File: config.mk
export PLATFORM = asap7
export DESIGN_NAME = gcd_req_scheduler_flat
export DESIGN_NICKNAME = d
export VERILOG_FILES = /design/src/rtl/gcd_req_scheduler_if.sv /design/src/rtl/gcd_req_scheduler.sv /design/src/flat_wrapper.sv
export SDC_FILE = /design/constraint.sdc
export NUM_CORES = 1
export LEC_CHECK = 0
export ABC_AREA = 0
export BUFFER_PORTS_ARGS = -buffer_cell BUFx4_ASAP7_75t_R
export CORE_UTILIZATION = 30
export CORNER = BC
export DETAILED_ROUTE_END_ITERATION = 6
export HOLD_SLACK_MARGIN = 8.0
export PLACE_DENSITY = 0.6
export SKIP_LAST_GASP = 1
export SYNTH_ARGS = -nofsm -noshare
export SYNTH_HDL_FRONTEND = slang
export SYNTH_SLANG_ARGS = --single-unit
File: constraint.sdc
# times in ps, capacitances in fF
create_clock -name clk -period 285 [get_ports clk]
set_clock_uncertainty 5 [all_clocks]
set_input_delay 28.5 -clock clk [delete_from_list [all_inputs] [get_ports clk]]
set_output_delay 28.5 -clock clk [all_outputs]
set_load 1 [all_outputs]
File: src/rtl/gcd_req_scheduler_if.sv
// Handshake bundle between the requesters, the GCD request scheduler and the shared GCD engine.
interface gcd_req_scheduler_if #(
  parameter int NREQ = 4,
  parameter int W    = 8
);
  logic [NREQ-1:0]   req_valid;
  logic [NREQ*W-1:0] req_a;
  logic [NREQ*W-1:0] req_b;
  logic [NREQ-1:0]   req_ready;
  logic [NREQ-1:0]   resp_valid;
  logic [W-1:0]      resp_data;
  logic              resp_err;
  logic [NREQ-1:0]   resp_ack;
  logic              gcd_go;
  logic [W-1:0]      gcd_a;
  logic [W-1:0]      gcd_b;
  logic              gcd_done;
  logic [W-1:0]      gcd_result;
  logic              busy;

  modport slave (
    input  req_valid, req_a, req_b, resp_ack, gcd_done, gcd_result,
    output req_ready, resp_valid, resp_data, resp_err, gcd_go, gcd_a, gcd_b, busy
  );

  modport master (
    output req_valid, req_a, req_b, resp_ack, gcd_done, gcd_result,
    input  req_ready, resp_valid, resp_data, resp_err, gcd_go, gcd_a, gcd_b, busy
  );
endinterface

File: src/rtl/gcd_req_scheduler.sv
// Round-robin scheduler sharing one subtract-loop GCD engine among NREQ requesters,
// with local zero-operand bypass and a WAIT timeout.
module gcd_req_scheduler #(
  parameter int NREQ    = 4,
  parameter int W       = 8,
  parameter int TIMEOUT = 255
) (
  input  logic clk,
  input  logic rst_n,
  gcd_req_scheduler_if.slave bus
);
  localparam int IDW = $clog2(NREQ);
  localparam int CW  = $clog2(TIMEOUT + 1);

  localparam logic [1:0] ST_IDLE  = 2'd0;
  localparam logic [1:0] ST_ISSUE = 2'd1;
  localparam logic [1:0] ST_WAIT  = 2'd2;
  localparam logic [1:0] ST_RESP  = 2'd3;

  localparam logic [IDW-1:0] LAST_ID  = IDW'(NREQ - 1);
  localparam logic [CW-1:0]  CNT_TERM = CW'(TIMEOUT - 1);
  localparam logic [CW-1:0]  CNT_MAX  = {CW{1'b1}};

  function automatic logic [NREQ-1:0] onehot(input logic [IDW-1:0] id);
    onehot = {{(NREQ-1){1'b0}}, 1'b1} << id;
  endfunction

  logic [1:0]      state_r, state_s;
  logic [IDW-1:0]  id_r, id_s;
  logic [IDW-1:0]  last_grant_r, last_grant_s;
  logic [W-1:0]    a_r, a_s;
  logic [W-1:0]    b_r, b_s;
  logic [W-1:0]    result_r, result_s;
  logic            err_r, err_s;
  logic [CW-1:0]   cnt_r, cnt_s;
  logic            go_r, go_s;
  logic [NREQ-1:0] req_ready_r;
  logic [NREQ-1:0] resp_valid_r;
  logic            busy_r;

  logic [IDW-1:0]  scan_s;
  logic [IDW-1:0]  pick_s;
  logic            found_s;
  logic [W-1:0]    a_sel_s;
  logic [W-1:0]    b_sel_s;

  // Round-robin pick: first pending requester after last_grant, wrapping around.
  always_comb begin
    scan_s  = '0;
    pick_s  = '0;
    found_s = 1'b0;
    for (int k = 0; k < NREQ; k++) begin
      scan_s = IDW'((int'(last_grant_r) + k + 32'sd1) % NREQ);
      if (!found_s && bus.req_valid[scan_s]) begin
        found_s = 1'b1;
        pick_s  = scan_s;
      end else begin
        found_s = found_s;
      end
    end
  end

  // Operand mux for the picked requester.
  always_comb begin
    a_sel_s = '0;
    b_sel_s = '0;
    for (int k = 0; k < NREQ; k++) begin
      if (pick_s == IDW'(k)) begin
        a_sel_s = bus.req_a[k*W +: W];
        b_sel_s = bus.req_b[k*W +: W];
      end else begin
        a_sel_s = a_sel_s;
      end
    end
  end

  // Next-state and datapath update for the IDLE/ISSUE/WAIT/RESP controller.
  always_comb begin
    state_s      = state_r;
    id_s         = id_r;
    last_grant_s = last_grant_r;
    a_s          = a_r;
    b_s          = b_r;
    result_s     = result_r;
    err_s        = err_r;
    cnt_s        = cnt_r;
    go_s         = 1'b0;
    case (state_r)
      ST_IDLE: begin
        if (found_s) begin
          state_s = ST_ISSUE;
          id_s    = pick_s;
          a_s     = a_sel_s;
          b_s     = b_sel_s;
          // The engine never terminates on a zero operand, so only start it for nonzero pairs.
          go_s    = (a_sel_s != '0) && (b_sel_s != '0);
        end else begin
          state_s = ST_IDLE;
        end
      end
      ST_ISSUE: begin
        if (a_r == '0) begin
          result_s = b_r;
          err_s    = 1'b0;
          state_s  = ST_RESP;
        end else if (b_r == '0) begin
          result_s = a_r;
          err_s    = 1'b0;
          state_s  = ST_RESP;
        end else begin
          cnt_s    = '0;
          state_s  = ST_WAIT;
        end
      end
      ST_WAIT: begin
        cnt_s = (cnt_r == CNT_MAX) ? cnt_r : cnt_r + {{(CW-1){1'b0}}, 1'b1};
        if (bus.gcd_done) begin
          result_s = bus.gcd_result;
          err_s    = 1'b0;
          state_s  = ST_RESP;
        end else if (cnt_r == CNT_TERM) begin
          result_s = '0;
          err_s    = 1'b1;
          state_s  = ST_RESP;
        end else begin
          state_s  = ST_WAIT;
        end
      end
      ST_RESP: begin
        if (|(bus.resp_ack & onehot(id_r))) begin
          state_s      = ST_IDLE;
          last_grant_s = id_r;
        end else begin
          state_s      = ST_RESP;
        end
      end
      default: begin
        state_s = ST_IDLE;
      end
    endcase
  end

  // State and registered outputs; outputs are computed from the next state so they align with it.
  always_ff @(posedge clk or negedge rst_n) begin
    if (!rst_n) begin
      state_r      <= ST_IDLE;
      id_r         <= '0;
      last_grant_r <= LAST_ID;
      a_r          <= '0;
      b_r          <= '0;
      result_r     <= '0;
      err_r        <= 1'b0;
      cnt_r        <= '0;
      go_r         <= 1'b0;
      req_ready_r  <= '0;
      resp_valid_r <= '0;
      busy_r       <= 1'b0;
    end else begin
      state_r      <= state_s;
      id_r         <= id_s;
      last_grant_r <= last_grant_s;
      a_r          <= a_s;
      b_r          <= b_s;
      result_r     <= result_s;
      err_r        <= err_s;
      cnt_r        <= cnt_s;
      go_r         <= go_s;
      req_ready_r  <= (state_s == ST_ISSUE) ? onehot(id_s) : '0;
      resp_valid_r <= (state_s == ST_RESP) ? onehot(id_s) : '0;
      busy_r       <= (state_s != ST_IDLE);
    end
  end

  assign bus.req_ready  = req_ready_r;
  assign bus.resp_valid = resp_valid_r;
  assign bus.resp_data  = result_r;
  assign bus.resp_err   = err_r;
  assign bus.gcd_go     = go_r;
  assign bus.gcd_a      = a_r;
  assign bus.gcd_b      = b_r;
  assign bus.busy       = busy_r;
endmodule

File: src/flat_wrapper.sv
// flat-port wrapper written by rule: the top's interface ports become plain ports
module gcd_req_scheduler_flat 
#(
  parameter int NREQ    = 4,
  parameter int W       = 8,
  parameter int TIMEOUT = 255
)
  (clk, rst_n, bus_req_valid, bus_req_a, bus_req_b, bus_resp_ack, bus_gcd_done, bus_gcd_result, bus_req_ready, bus_resp_valid, bus_resp_data, bus_resp_err, bus_gcd_go, bus_gcd_a, bus_gcd_b, bus_busy);
  gcd_req_scheduler_if #(.NREQ(NREQ), .W(W)) bus_i ();
  input  logic clk;
  input  logic rst_n;
  input wire logic [$bits(bus_i.req_valid)-1:0] bus_req_valid;
  input wire logic [$bits(bus_i.req_a)-1:0] bus_req_a;
  input wire logic [$bits(bus_i.req_b)-1:0] bus_req_b;
  input wire logic [$bits(bus_i.resp_ack)-1:0] bus_resp_ack;
  input wire logic [$bits(bus_i.gcd_done)-1:0] bus_gcd_done;
  input wire logic [$bits(bus_i.gcd_result)-1:0] bus_gcd_result;
  output wire logic [$bits(bus_i.req_ready)-1:0] bus_req_ready;
  output wire logic [$bits(bus_i.resp_valid)-1:0] bus_resp_valid;
  output wire logic [$bits(bus_i.resp_data)-1:0] bus_resp_data;
  output wire logic [$bits(bus_i.resp_err)-1:0] bus_resp_err;
  output wire logic [$bits(bus_i.gcd_go)-1:0] bus_gcd_go;
  output wire logic [$bits(bus_i.gcd_a)-1:0] bus_gcd_a;
  output wire logic [$bits(bus_i.gcd_b)-1:0] bus_gcd_b;
  output wire logic [$bits(bus_i.busy)-1:0] bus_busy;
  assign bus_i.req_valid = bus_req_valid;
  assign bus_i.req_a = bus_req_a;
  assign bus_i.req_b = bus_req_b;
  assign bus_i.resp_ack = bus_resp_ack;
  assign bus_i.gcd_done = bus_gcd_done;
  assign bus_i.gcd_result = bus_gcd_result;
  assign bus_req_ready = bus_i.req_ready;
  assign bus_resp_valid = bus_i.resp_valid;
  assign bus_resp_data = bus_i.resp_data;
  assign bus_resp_err = bus_i.resp_err;
  assign bus_gcd_go = bus_i.gcd_go;
  assign bus_gcd_a = bus_i.gcd_a;
  assign bus_gcd_b = bus_i.gcd_b;
  assign bus_busy = bus_i.busy;
  gcd_req_scheduler #(.NREQ(NREQ), .W(W), .TIMEOUT(TIMEOUT)) u_core (.clk(clk), .rst_n(rst_n), .bus(bus_i));
endmodule
; After elaboration in Yosys (flattened, before gate mapping)
; Index checks and enable logic that the tools add are counted.
[totals]
reg_bits = 49
latchBits = 0
mem_bits_rw = 0
romBits = 0
in_bits = 83
output_inout_bits = 35
word_cells = 112
memories = 0
[classes]
add_sub_neg = 7
n_mul = 0
div = 0
magnitude_cmp = 4
eq_ne = 15
n_shift = 2
mux = 51
bitwise_logic = 1
n_reduce_logical = 20
[op_table]
columns = cell, n
row1 = $mux W8, 15
row2 = $pmux W8 S2, 2
row3 = $mux W2, 9
row4 = $mux W1, 17
row5 = $eq A8 B8 Y1 const B, 2
row6 = $logic_not A8 Y1, 2
row7 = $reduce_bool A8 Y1, 2
row8 = $lt A2 B3 Y1 const B, 4
row9 = $add A2 B2 Y2 const B, 5
row10 = $eq A2 B2 Y1 const B, 5
row11 = $add A8 B1 Y8 const B, 1
row12 = $bmux W1 S2, 4
row13 = $mux W4, 2
row14 = $pmux W2 S4, 1
row15 = $shl A1 B2 Y4 const A, 2
row16 = $eq A2 B1 Y1 const B, 3
row17 = $ne A2 B2 Y1 const B, 3
row18 = $and A4 B4 Y4, 1
row19 = $logic_and A1 B1 Y1, 4
row20 = $logic_not A2 Y1, 2
row21 = $reduce_and A2 Y1, 2
row22 = $reduce_and A4 Y1, 1
row23 = $reduce_bool A2 Y1, 2
row24 = $reduce_or A4 Y1, 1
row25 = 6 further kinds, 8

; Logic depth before layout (Yosys ltp)
; Gate-level depths: netlist of the first run.
[logic_depth]
word_depth = 22
ltp_mapped = 9

; Worst setup path after synthesis of the first run
; Ideal clock, no wire load.
[synth_path]
path_kind = register -> register
startpoint = register u_core.last_grant_r[0]
endpoint = register u_core.go_r, in the netlist u_core.bus.gcd_go
setup_ps = 5.6
arrival_time_ps = 224.9
setup_slack_ps = 49.4
stages_incl_launch_ff = 9
cell_sequence = DFFASRHQNx1 AO21x1 OA211x2 BUFx6f AND2x2 AO221x1 OA21x2 OR4x1 OA221x2
[synth_between]
elab_chain_cells = 22
[synth_lines]
columns = element, line_no
row1 = start: declaration, gcd_req_scheduler.sv:30  ; logic [IDW-1:0] last_grant_r, last_grant_s;
row2 = start signal: assignment, gcd_req_scheduler.sv:161  ; last_grant_r <= last_grant_s;
row3 = "parallel branches: the longest is 20 deep, another holds $add A2 B1 Y2", --
row4 = $mux W1 *, gcd_req_scheduler.sv:90  ; if (found_s) begin
row5 = $mux W1 *, gcd_req_scheduler.sv:88  ; case (state_r)
row6 = named net u_core.go_s, gcd_req_scheduler.sv:36  ; logic go_r, go_s;
row7 = end signal: assignment, gcd_req_scheduler.sv:167  ; go_r <= go_s;
row8 = end: declaration, gcd_req_scheduler.sv:36
; Mark *: on every way through the listed nets, which the timed path passes. The select of a mux whose other input is x is not followed.
; A chain may end at the register's enable or synchronous reset.

; Final worst setup path of the first run
; Same ends and word-level chain as after synthesis.

==> metrics.txt, run 1 <==
largest net degree at the start of global routing 37; flops & latches, synth 49; xor and xnor area share after synthesis 0; syn_area_per_cell 0.127 um^2; TritonRoute pass-1 iters 3; WP data arrival 307 ps; Worst Setup End Kind register; leakage power 32.1 nW; Min Hold Slack 10.6 ps; first-pass GRT wire length 1820 um; I/O pin cnt 118; Worst Setup Path Type reg -> reg; RSZ-0062 raised after global routing no; dpl hpwl 897 um; P per Cell Area 26600 nW/um^2; Clock Latency Late Sink 45 ps; Yosys cell types 28; Root Driver BUFx4; Reg-to-Reg Start u_core.last_grant_r[0]$_DFFE_PN1P_; Simple-Gate Fraction of Synth Area 0.244; Worst Tran Pin Value 88.8 ps; CTS sink count 49; fraction of layout instances using a drive strength above 1 0.387; synthesized cell area 46.4 um^2; area leader, netlist DFFASRHQNx1; total CTS buffers 5; via count 3859; area occupied by multi-input gates 23.8 um^2; drt via density 6.27; Post-CTS Setup Bufs 0; clock slew at reported path FFs 23 ps; sw frac 0.400; synth-to-layout area growth 36.3%; DR WL/cell 1.83 um; clock power share 0.096; Core Util, Final 0.420; GPL Wtd Cong 0.553; Post-Synthesis Cells 364; die area 208 um^2; status completed; ys async rst share 1.00; internal power component 1.01 mW; initial DRC count 97; GR Util All Layers 0.0668; post-synthesis sequential area ratio 0.401; crit path time final 271 ps; Reg2Reg Capture Point u_core.bus.gcd_go$_DFF_PN0_; top_reg_cell synth DFFASRHQNx1; ANT nets after route 0; Placement Cell Area 61.8 um^2; total negative slack 0 ps; final wirelength 1130 um; post_cts resized 0; Storage cell area 18.6 um^2; Fmax 3680 MHz; H-tree levels 2; Core Area 150 um^2; number of synthesis warnings 1; Reg power frac 0.309; Comb pwr share 0.595; Peak VDD IR 0.00471 V; critical path required time 321 ps; maximum fanout along the worst path 33; crit start category register; total grt overflow 0; CTS tree done; Net Switching 0.673 mW; Pins Over Slew Limit 0; share of the synthesized area in the top cell type 0.401; Hold WC Path Type in -> async; nets@finish 607; input/output buffers 117; largest family of logic cells by synthesized area compound AO/OA/AOI/OAI gates; Starting Density 0.308; worst rel slew slack 0.722; Adder-Cell Fraction of Synth Area 0; # rows 45; Setup-failing EPs final 0; final instance area 63.2 um^2; FF-to-FF setup slack 14 ps; FILL cells 799; Antenna Cells 0; final hold vios 0; post-synthesis compound-gate area fraction 0.271; vias in the first global route 3611; Bufs on Longest Clock Path 2; max_cap viols 0; Final period util 0.952; Die Wd 14.4 um; DR DRC count 0; Die Ht 14.4 um; reg2reg path depth 7; top post-synthesis cells by area DFFASRHQNx1 (40%), AO21x1 (11%), AND2x2 (7.0%)
[synth_stat cells (3+ instances only)]
library cell	count
AND3x1	19
OR2x2	5
OAI21x1	14
INVx1	50
OA21x2	23
OA211x2	4
OR3x1	9
AND4x1	3
DFFASRHQNx1	49
BUFx2	15
AND2x2	37
AO21x1	56
NOR2x1	31
OR4x1	8
NAND2x1	9
AOI21x1	3
AO221x1	16
[sequential cells by signal (all words and copies together) (netlist names)]
register and cells:
u_core.bus.resp_data 8, u_core.state_r 2, u_core.bus.resp_valid 4, u_core.bus.req_ready 4, u_core.bus.gcd_go 1, u_core.id_r 2, u_core.cnt_r 8, u_core.bus.gcd_a 8
u_core.bus.busy 1, u_core.bus.gcd_b 8, u_core.bus.resp_err 1, u_core.last_grant_r 2
[power by group through the flow]
stage / clock network (mW) / logic (mW) / registers (mW)
finish: 0.162 / 1.00 / 0.520
global route: 0.173 / 1.06 / 0.531
CTS: 0.165 / 1.01 / 0.521
detailed placement: 0 / 1.00 / 0.529
global placement: 0 / 1.00 / 0.526
floorplan: 0 / 0.781 / 0.507
[worst max-delay path: stages, from the launching register on]
cell and delay, ps:
DFFASRHQNx1 59, AO21x1 26, OA211x2 50, AND2x2 28
AO221x1 22, OA21x2 14, OR4x1 28, OA221x2 27
[how the worst max path moves through the flow]
stage,to,from
6_report,u_core.bus.gcd_go$_DFF_PN0_,u_core.last_grant_r[0]$_DFFE_PN1P_
3_5_place_dp,u_core.bus.gcd_go$_DFF_PN0_,u_core.last_grant_r[0]$_DFFE_PN1P_
3_3_place_gp,u_core.bus.gcd_go$_DFF_PN0_,u_core.last_grant_r[0]$_DFFE_PN1P_
4_1_cts,u_core.bus.gcd_go$_DFF_PN0_,u_core.last_grant_r[0]$_DFFE_PN1P_
5_1_grt,u_core.bus.gcd_go$_DFF_PN0_,u_core.last_grant_r[1]$_DFFE_PN1P_
2_1_floorplan,u_core.bus.gcd_go$_DFF_PN0_,u_core.last_grant_r[0]$_DFFE_PN1P_
[cell type report]
class                      instances  share of cell area
clock buffer                       6              0.0118
clock inverter                     2             0.00623
inverter                          50              0.0346
multi-input combinational        244               0.377
sequential                        49               0.294
tap                               90              0.0416
tie                               49              0.0339
timing repair buffer             125               0.200
[per-layer routing]
metal	track usage	wire length (um)	part of all wire
M6	0	0	0
M7	0	0	0
M4	0.0392	140	0.12
M2	0.165	484	0.43
M5	0.0143	27	0.024
M3	0.112	475	0.42
[what timing repair did]
item	CTS	global route
hold buffers	3	0
hold endpoints to repair	47	0
endpoints found under the setup margin	0	0
[cells in the final DEF (no fill, tap or decap), drive strengths merged, types with 3 or more instances in the layout]
cell type  synthesis  layout
AO21              56      56
OR2                5       5
OA21              23      23
OA211              4       4
DFFASRHQN         49      49
AO221             16      16
NAND2              9       9
TIEHI              1      49
AOI21              3       3
AND4               3       3
OR4                8       8
AND2              37      37
AND3              19      19
OAI21             14      14
NOR2              31      31
BUF               20     131
OR3                9       9
INV               50      51
[through the flow]
| stage | total power [mW] | cells | setup slack, ps |
|---|---|---|---|
| after global routing | 1.76 | 615 | 6.68 |
| final | 1.68 | 615 | 13.6 |
| after global placement | 1.53 | 604 | 24.4 |
| after detailed placement | 1.53 | 604 | 20.0 |
| after CTS | 1.70 | 615 | 16.4 |
| after floorplan | 1.29 | 412 | 49.4 |
[kinds of logic after synthesis]
family / after synthesis
buf+inv: 70
simple gates: 125
flops: 49
other cells: 1
compound gates: 119
(Power assumes the default switching activity.)
==> run 2, diff against run 1 <==
==> constraint.sdc (replaced) <==
# times in ps, capacitances in fF
create_clock -name clk -period 285 [get_ports clk]
set_clock_uncertainty 5 [all_clocks]
set_input_delay 42.75 -clock clk [delete_from_list [all_inputs] [get_ports clk]]
set_output_delay 42.75 -clock clk [all_outputs]
set_load 1 [all_outputs]
==> run 2 against run 1 <==
Against the previous run:
- utilization about the same
- combinational power about the same
- cell area about the same
- global-route usage decreased by 0.14 points
- wire length decreased by 1.5%
- die area unchanged
==> metrics.txt, run 2 (synthesized netlist as in run 1, its figures left out) <==
status completed (unchanged); TritonRoute pass-1 iters 4 (was 3); max_cap viols 0 (unchanged); Placement Cell Area 62.0 um^2 (was 61.8 um^2); total grt overflow 0 (unchanged); final worst slack 20.3 ps (was 13.6 ps); crit path time final 265 ps (was 271 ps); GR Util All Layers 0.0654 (was 0.0668); Root Driver BUFx4 (unchanged); clock slew at reported path FFs 23 ps (about the same); ANT nets after route 0 (unchanged); leakage power 32.2 nW (was 32.1 nW); total negative slack 0 ps (unchanged); largest net degree at the start of global routing 50 (was 37); CTS tree done (unchanged); Setup-failing EPs final 0 (unchanged); dpl hpwl 896 um (was 897 um); Reg power frac 0.308 (was 0.309); input/output buffers 117 (unchanged); Die Wd 14.4 um (unchanged); final wirelength 1110 um (was 1130 um); Peak VDD IR 0.00590 V (was 0.00471 V); Net Switching 0.674 mW (was 0.673 mW); I/O pin cnt 118 (unchanged); drt via density 6.18 (was 6.27); Comb pwr share 0.596 (was 0.595); slowest CP cell DFFASRHQNx1 (unchanged); initial DRC count 97 (unchanged); CTS sink count 49 (unchanged); via count 3809 (was 3859); M2 Wirelength 485 um (was 484 um); die area 208 um^2 (unchanged); total CTS buffers 5 (unchanged); Worst Tran Pin Value 107 ps (was 88.8 ps); M3 routed WL 461 um (was 475 um); Clock Latency Late Sink 45 ps (about the same); fraction of layout instances using a drive strength above 1 0.388 (was 0.387); Power Total 1.69 mW (was 1.68 mW); FILL cells 794 (was 799); nets@finish 608 (was 607); FF-to-FF setup slack 20 ps (was 14 ps); Post-CTS Setup Bufs 0 (unchanged); buffers plus inverters on the worst setup path 1 (was 0); max layer used M5 (unchanged); worst rel slew slack 0.666 (was 0.722); GPL Wtd Cong 0.556 (was 0.553); Fmax 3780 MHz (was 3680 MHz); internal power component 1.01 mW (about the same); final instance area 63.2 um^2 (about the same); critical path required time 321 ps (about the same); # rows 45 (unchanged); final hold vios 0 (unchanged); DR WL/cell 1.80 um (was 1.83 um); crit start category register (unchanged); RSZ-0062 raised after global routing no (unchanged); clock power share 0.096 (about the same); highest-count cells in the layout ignoring fill and taps BUFx4 (122), AO21x1 (56), INVx1 (50) (unchanged); Hold WC Path Type in -> async (unchanged); Worst Setup End Kind register (unchanged); Die Ht 14.4 um (unchanged); max incr delay on CP 60 ps (was 59 ps); vias in the first global route 3546 (was 3611); Worst Setup Path Type reg -> reg (unchanged); Antenna Cells 0 (unchanged); P per Cell Area 26700 nW/um^2 (was 26600 nW/um^2); Pins Over Slew Limit 0 (unchanged); WP data arrival 300 ps (was 307 ps); WL M4 136 um (was 140 um); DP Worst Slack 24.9 ps (was 20.0 ps); sw frac 0.399 (was 0.400); Final period util 0.929 (was 0.952); non-filler instance count after layout 616 (was 615); DR DRC count 0 (unchanged); H-tree levels 2 (unchanged); crit-path leading delay family compound AO/OA/AOI/OAI gates (unchanged); cells along the critical path AO21x1 > OA211x2 > BUFx3 > AND2x2 > AO221x1 > OA21x2 > OR4x1 > OA221x2 (was AO21x1 > OA211x2 > AND2x2 > AO221x1 > OA21x2 > OR4x1 > OA221x2); first-pass GRT wire length 1790 um (was 1820 um); Bufs on Longest Clock Path 2 (unchanged); Core Area 150 um^2 (unchanged); synth-to-layout area growth 36.4% (was 36.3%); leading cell type in the layout, fill and taps excluded BUFx4 (unchanged); Starting Density 0.308 (unchanged); maximum fanout along the worst path 25 (was 33); Cells after DPL 607 (was 604)
[run 2: changes by cell type in the layout (fill, tap and decap cells not counted)]
cell / delta
BUFx2: -2
BUFx6f: -1
BUFx3: +4
[run 2: worst paths after layout]
check                                                   startpoint                            endpoint  cells past startpoint
worst min-delay path                                         rst_n         u_core.cnt_r[4]$_DFFE_PN0P_                      2
max in group asynchronous                                    rst_n  u_core.last_grant_r[1]$_DFFE_PN1P_                      2
min in group clk                                  bus_req_valid[0]   u_core.bus.req_ready[0]$_DFF_PN0_                      4
worst max-delay path            u_core.last_grant_r[0]$_DFFE_PN1P_         u_core.bus.gcd_go$_DFF_PN0_                      8
worst min register to register         u_core.cnt_r[6]$_DFFE_PN0P_         u_core.cnt_r[6]$_DFFE_PN0P_                      1
worst max register to register  u_core.last_grant_r[0]$_DFFE_PN1P_         u_core.bus.gcd_go$_DFF_PN0_                      8
[run 2: power groups by stage]
stage | sequential (mW) | combinational [mW] | clock [mW]
5_1_grt | 0.530 | 1.06 | 0.170
2_1_floorplan | 0.507 | 0.781 | 0
3_3_place_gp | 0.528 | 1.01 | 0
4_1_cts | 0.521 | 1.01 | 0.164
3_5_place_dp | 0.529 | 1.01 | 0
6_report | 0.520 | 1.01 | 0.161
[run 2: area by class of cell]
type / count / area [um^2] / share of cell area
multi-input cells: 244 / 23.8 / 0.377
flip-flops and latches: 49 / 18.6 / 0.294
repair buffers: 126 / 12.7 / 0.201
well taps: 90 / 2.62 / 0.0415
inverters: 50 / 2.19 / 0.0346
tie cells: 49 / 2.14 / 0.0339
clock buffers: 6 / 0.744 / 0.0118
clock inverters: 2 / 0.394 / 0.00623
[run 2: per-layer routing]
layer / up-vias / GRT usage
M6: 0 / 0
M2: 2014 / 0.164
M4: 40 / 0.0362
M1: 1510 / -
M5: 0 / 0.0143
M3: 245 / 0.109
M7: - / 0
[run 2: metrics by stage]
step / hold slack (ps) / utilization
2_1_floorplan: 12.0 / -
3_3_place_gp: 34.9 / 0.413
3_5_place_dp: 34.8 / 0.413
4_1_cts: 8.91 / 0.420
5_1_grt: 18.9 / 0.421
6_report: 16.0 / 0.421
[run 2: repair_timing]
action / CTS / global route
resized for setup: 0 / 0
endpoints found under the hold margin: 0 / 11
hold buffers: 0 / 1
==> run 3, diff against run 2 <==
CAP_MARGIN = 20   (was unset)
GPL_TIMING_DRIVEN = 0   (was unset)
==> run 3 against run 2 <==
Against the previous run:
- combinational power is essentially flat
- global-route usage grew 0.16 points
- register-to-register slack gained 9 ps
==> metrics.txt, run 3 (synthesized netlist as in run 1, its figures left out) <==
status completed (unchanged); CTS tree done (unchanged); I/O pin cnt 118 (unchanged); ANT nets after route 0 (unchanged); DR DRC count 0 (unchanged); total negative slack 0 ps (unchanged); total grt overflow 0 (unchanged); first-pass GRT wire length 1840 um (was 1790 um); Pins Over Slew Limit 0 (unchanged); final hold vios 0 (unchanged); Post-CTS Setup Bufs 0 (unchanged); die area 208 um^2 (unchanged); drt via density 6.10 (was 6.18); Global Route M3 Usage 0.120 (was 0.109); Starting Density 0.308 (unchanged); largest net degree at the start of global routing 50 (unchanged); GR Util All Layers 0.0670 (was 0.0654); Final period util 0.897 (was 0.929); crit start category register (unchanged); input/output buffers 115 (was 117); Hold WC Path Type in -> async (unchanged); Post-CTS Hold Fix Bufs 0 (unchanged); Clock Latency Late Sink 44 ps (was 45 ps); worst rel slew slack 0.647 (was 0.666); final wirelength 1150 um (was 1110 um); maximum fanout along the worst path 10 (was 25); global route hottest layer M2 (unchanged); Worst Setup End Kind register (unchanged); # rows 45 (unchanged); max_cap viols 0 (unchanged); Fmax 3910 MHz (was 3780 MHz); total CTS buffers 5 (unchanged); WP data arrival 293 ps (was 300 ps); clock slew at reported path FFs 23 ps (about the same); dpl hpwl 964 um (was 896 um); grt M2 use 0.160 (was 0.164); M4 Usage GRT 0.0355 (was 0.0362); highest-count cells in the layout ignoring fill and taps BUFx4 (120), AO21x1 (56), INVx1 (50) (was BUFx4 (122), AO21x1 (56), INVx1 (50)); critical path required time 322 ps (was 321 ps); leakage power 32.6 nW (was 32.2 nW); H-tree levels 2 (unchanged); Worst Setup Path Type reg -> reg (unchanged); Core Area 150 um^2 (unchanged); Setup-failing EPs final 0 (unchanged); vias in the first global route 3723 (was 3546); final instance area 63.8 um^2 (was 63.2 um^2); P per Cell Area 26900 nW/um^2 (was 26700 nW/um^2); DR WL/cell 1.83 um (was 1.80 um); fraction of layout instances using a drive strength above 1 0.399 (was 0.388); nets@finish 618 (was 608); Bufs on Longest Clock Path 2 (unchanged); Die Ht 14.4 um (unchanged); Worst Tran Pin Value 113 ps (was 107 ps); RSZ-0062 raised after global routing no (unchanged); Die Wd 14.4 um (unchanged); Peak VDD IR 0.00515 V (was 0.00590 V); post_cts resized 0 (unchanged); Root Driver BUFx4 (unchanged); synth-to-layout area growth 37.6% (was 36.4%); initial DRC count 90 (was 97); leading cell type in the layout, fill and taps excluded BUFx4 (unchanged); crit path time final 256 ps (was 265 ps); CTS sink count 49 (unchanged); GPL Wtd Cong 0.555 (was 0.556); via count 3818 (was 3809); TritonRoute pass-1 iters 4 (unchanged); Placement Cell Area 62.8 um^2 (was 62.0 um^2); Antenna Cells 0 (unchanged)
-- run 3: critical path, stage by stage, from the launching register on --
cell and delay, ps:
DFFASRHQNx1 62, AO21x1 25, OA211x2 33, BUFx4f 22, AND2x2 16, AO21x1 17
OA21x2 19, OR4x1 28, OA221x2 24
-- run 3: final timing paths --
| kind | slack (ps) | end | start | depth (start not counted) |
|---|---|---|---|---|
| hold / removal | 12 | u_core.cnt_r[4]$_DFFE_PN0P_ | rst_n | 2 |
| min in group clk | 32 | u_core.bus.resp_data[3]$_DFFE_PN0P_ | bus_gcd_result[3] | 4 |
| setup reg to reg | 29 | u_core.bus.gcd_go$_DFF_PN0_ | u_core.last_grant_r[1]$_DFFE_PN1P_ | 8 |
| setup / recovery | 29 | u_core.bus.gcd_go$_DFF_PN0_ | u_core.last_grant_r[1]$_DFFE_PN1P_ | 8 |
| max in group asynchronous | 211 | u_core.last_grant_r[0]$_DFFE_PN1P_ | rst_n | 2 |
| hold reg to reg | 35 | u_core.cnt_r[6]$_DFFE_PN0P_ | u_core.cnt_r[6]$_DFFE_PN0P_ | 1 |
-- run 3: metrics by stage --
stage | hold slack, ps | worst slack, ps | utilization | power [mW] | instances
final | 11.6 | 29.4 | 0.424 | 1.71 | 626
after global routing | 13.1 | 25.5 | 0.424 | 1.79 | 626
after CTS | 9.46 | 30.2 | 0.424 | 1.72 | 625
after detailed placement | 34.7 | 30.4 | 0.418 | 1.57 | 617
after global placement | 34.7 | 31.7 | 0.418 | 1.57 | 617
after floorplan | 12.0 | 49.4 | - | 1.29 | 412
-- run 3: cell type report --
| type | count | area [um^2] |
|---|---|---|
| fillers | 833 | 86.5 |
| multi-input cells | 244 | 23.8 |
| flip-flops and latches | 49 | 18.6 |
| repair buffers | 116 | 11.8 |
| well taps | 90 | 2.62 |
| inverters | 50 | 2.19 |
| tie cells | 49 | 2.14 |
| plain buffers | 20 | 1.71 |
| clock buffers | 6 | 0.685 |
| clock inverters | 2 | 0.204 |
-- run 3: where the power goes --
| part | internal, mW | leakage, nW | total (mW) | switching (mW) |
|---|---|---|---|---|
| logic | 0.576 | 26.4 | 1.04 | 0.462 |
| registers | 0.388 | 5.45 | 0.521 | 0.133 |
| clock network | 0.0641 | 0.696 | 0.155 | 0.0910 |
| total | 1.03 | 32.6 | 1.71 | 0.686 |
-- run 3: routing by layer --
| layer | share of wire | wire [um] |
|---|---|---|
| M2 | 0.41 | 475 |
| M7 | 0 | 0 |
| M3 | 0.43 | 494 |
| M4 | 0.13 | 147 |
| M6 | 0 | 0 |
| M5 | 0.026 | 30 |
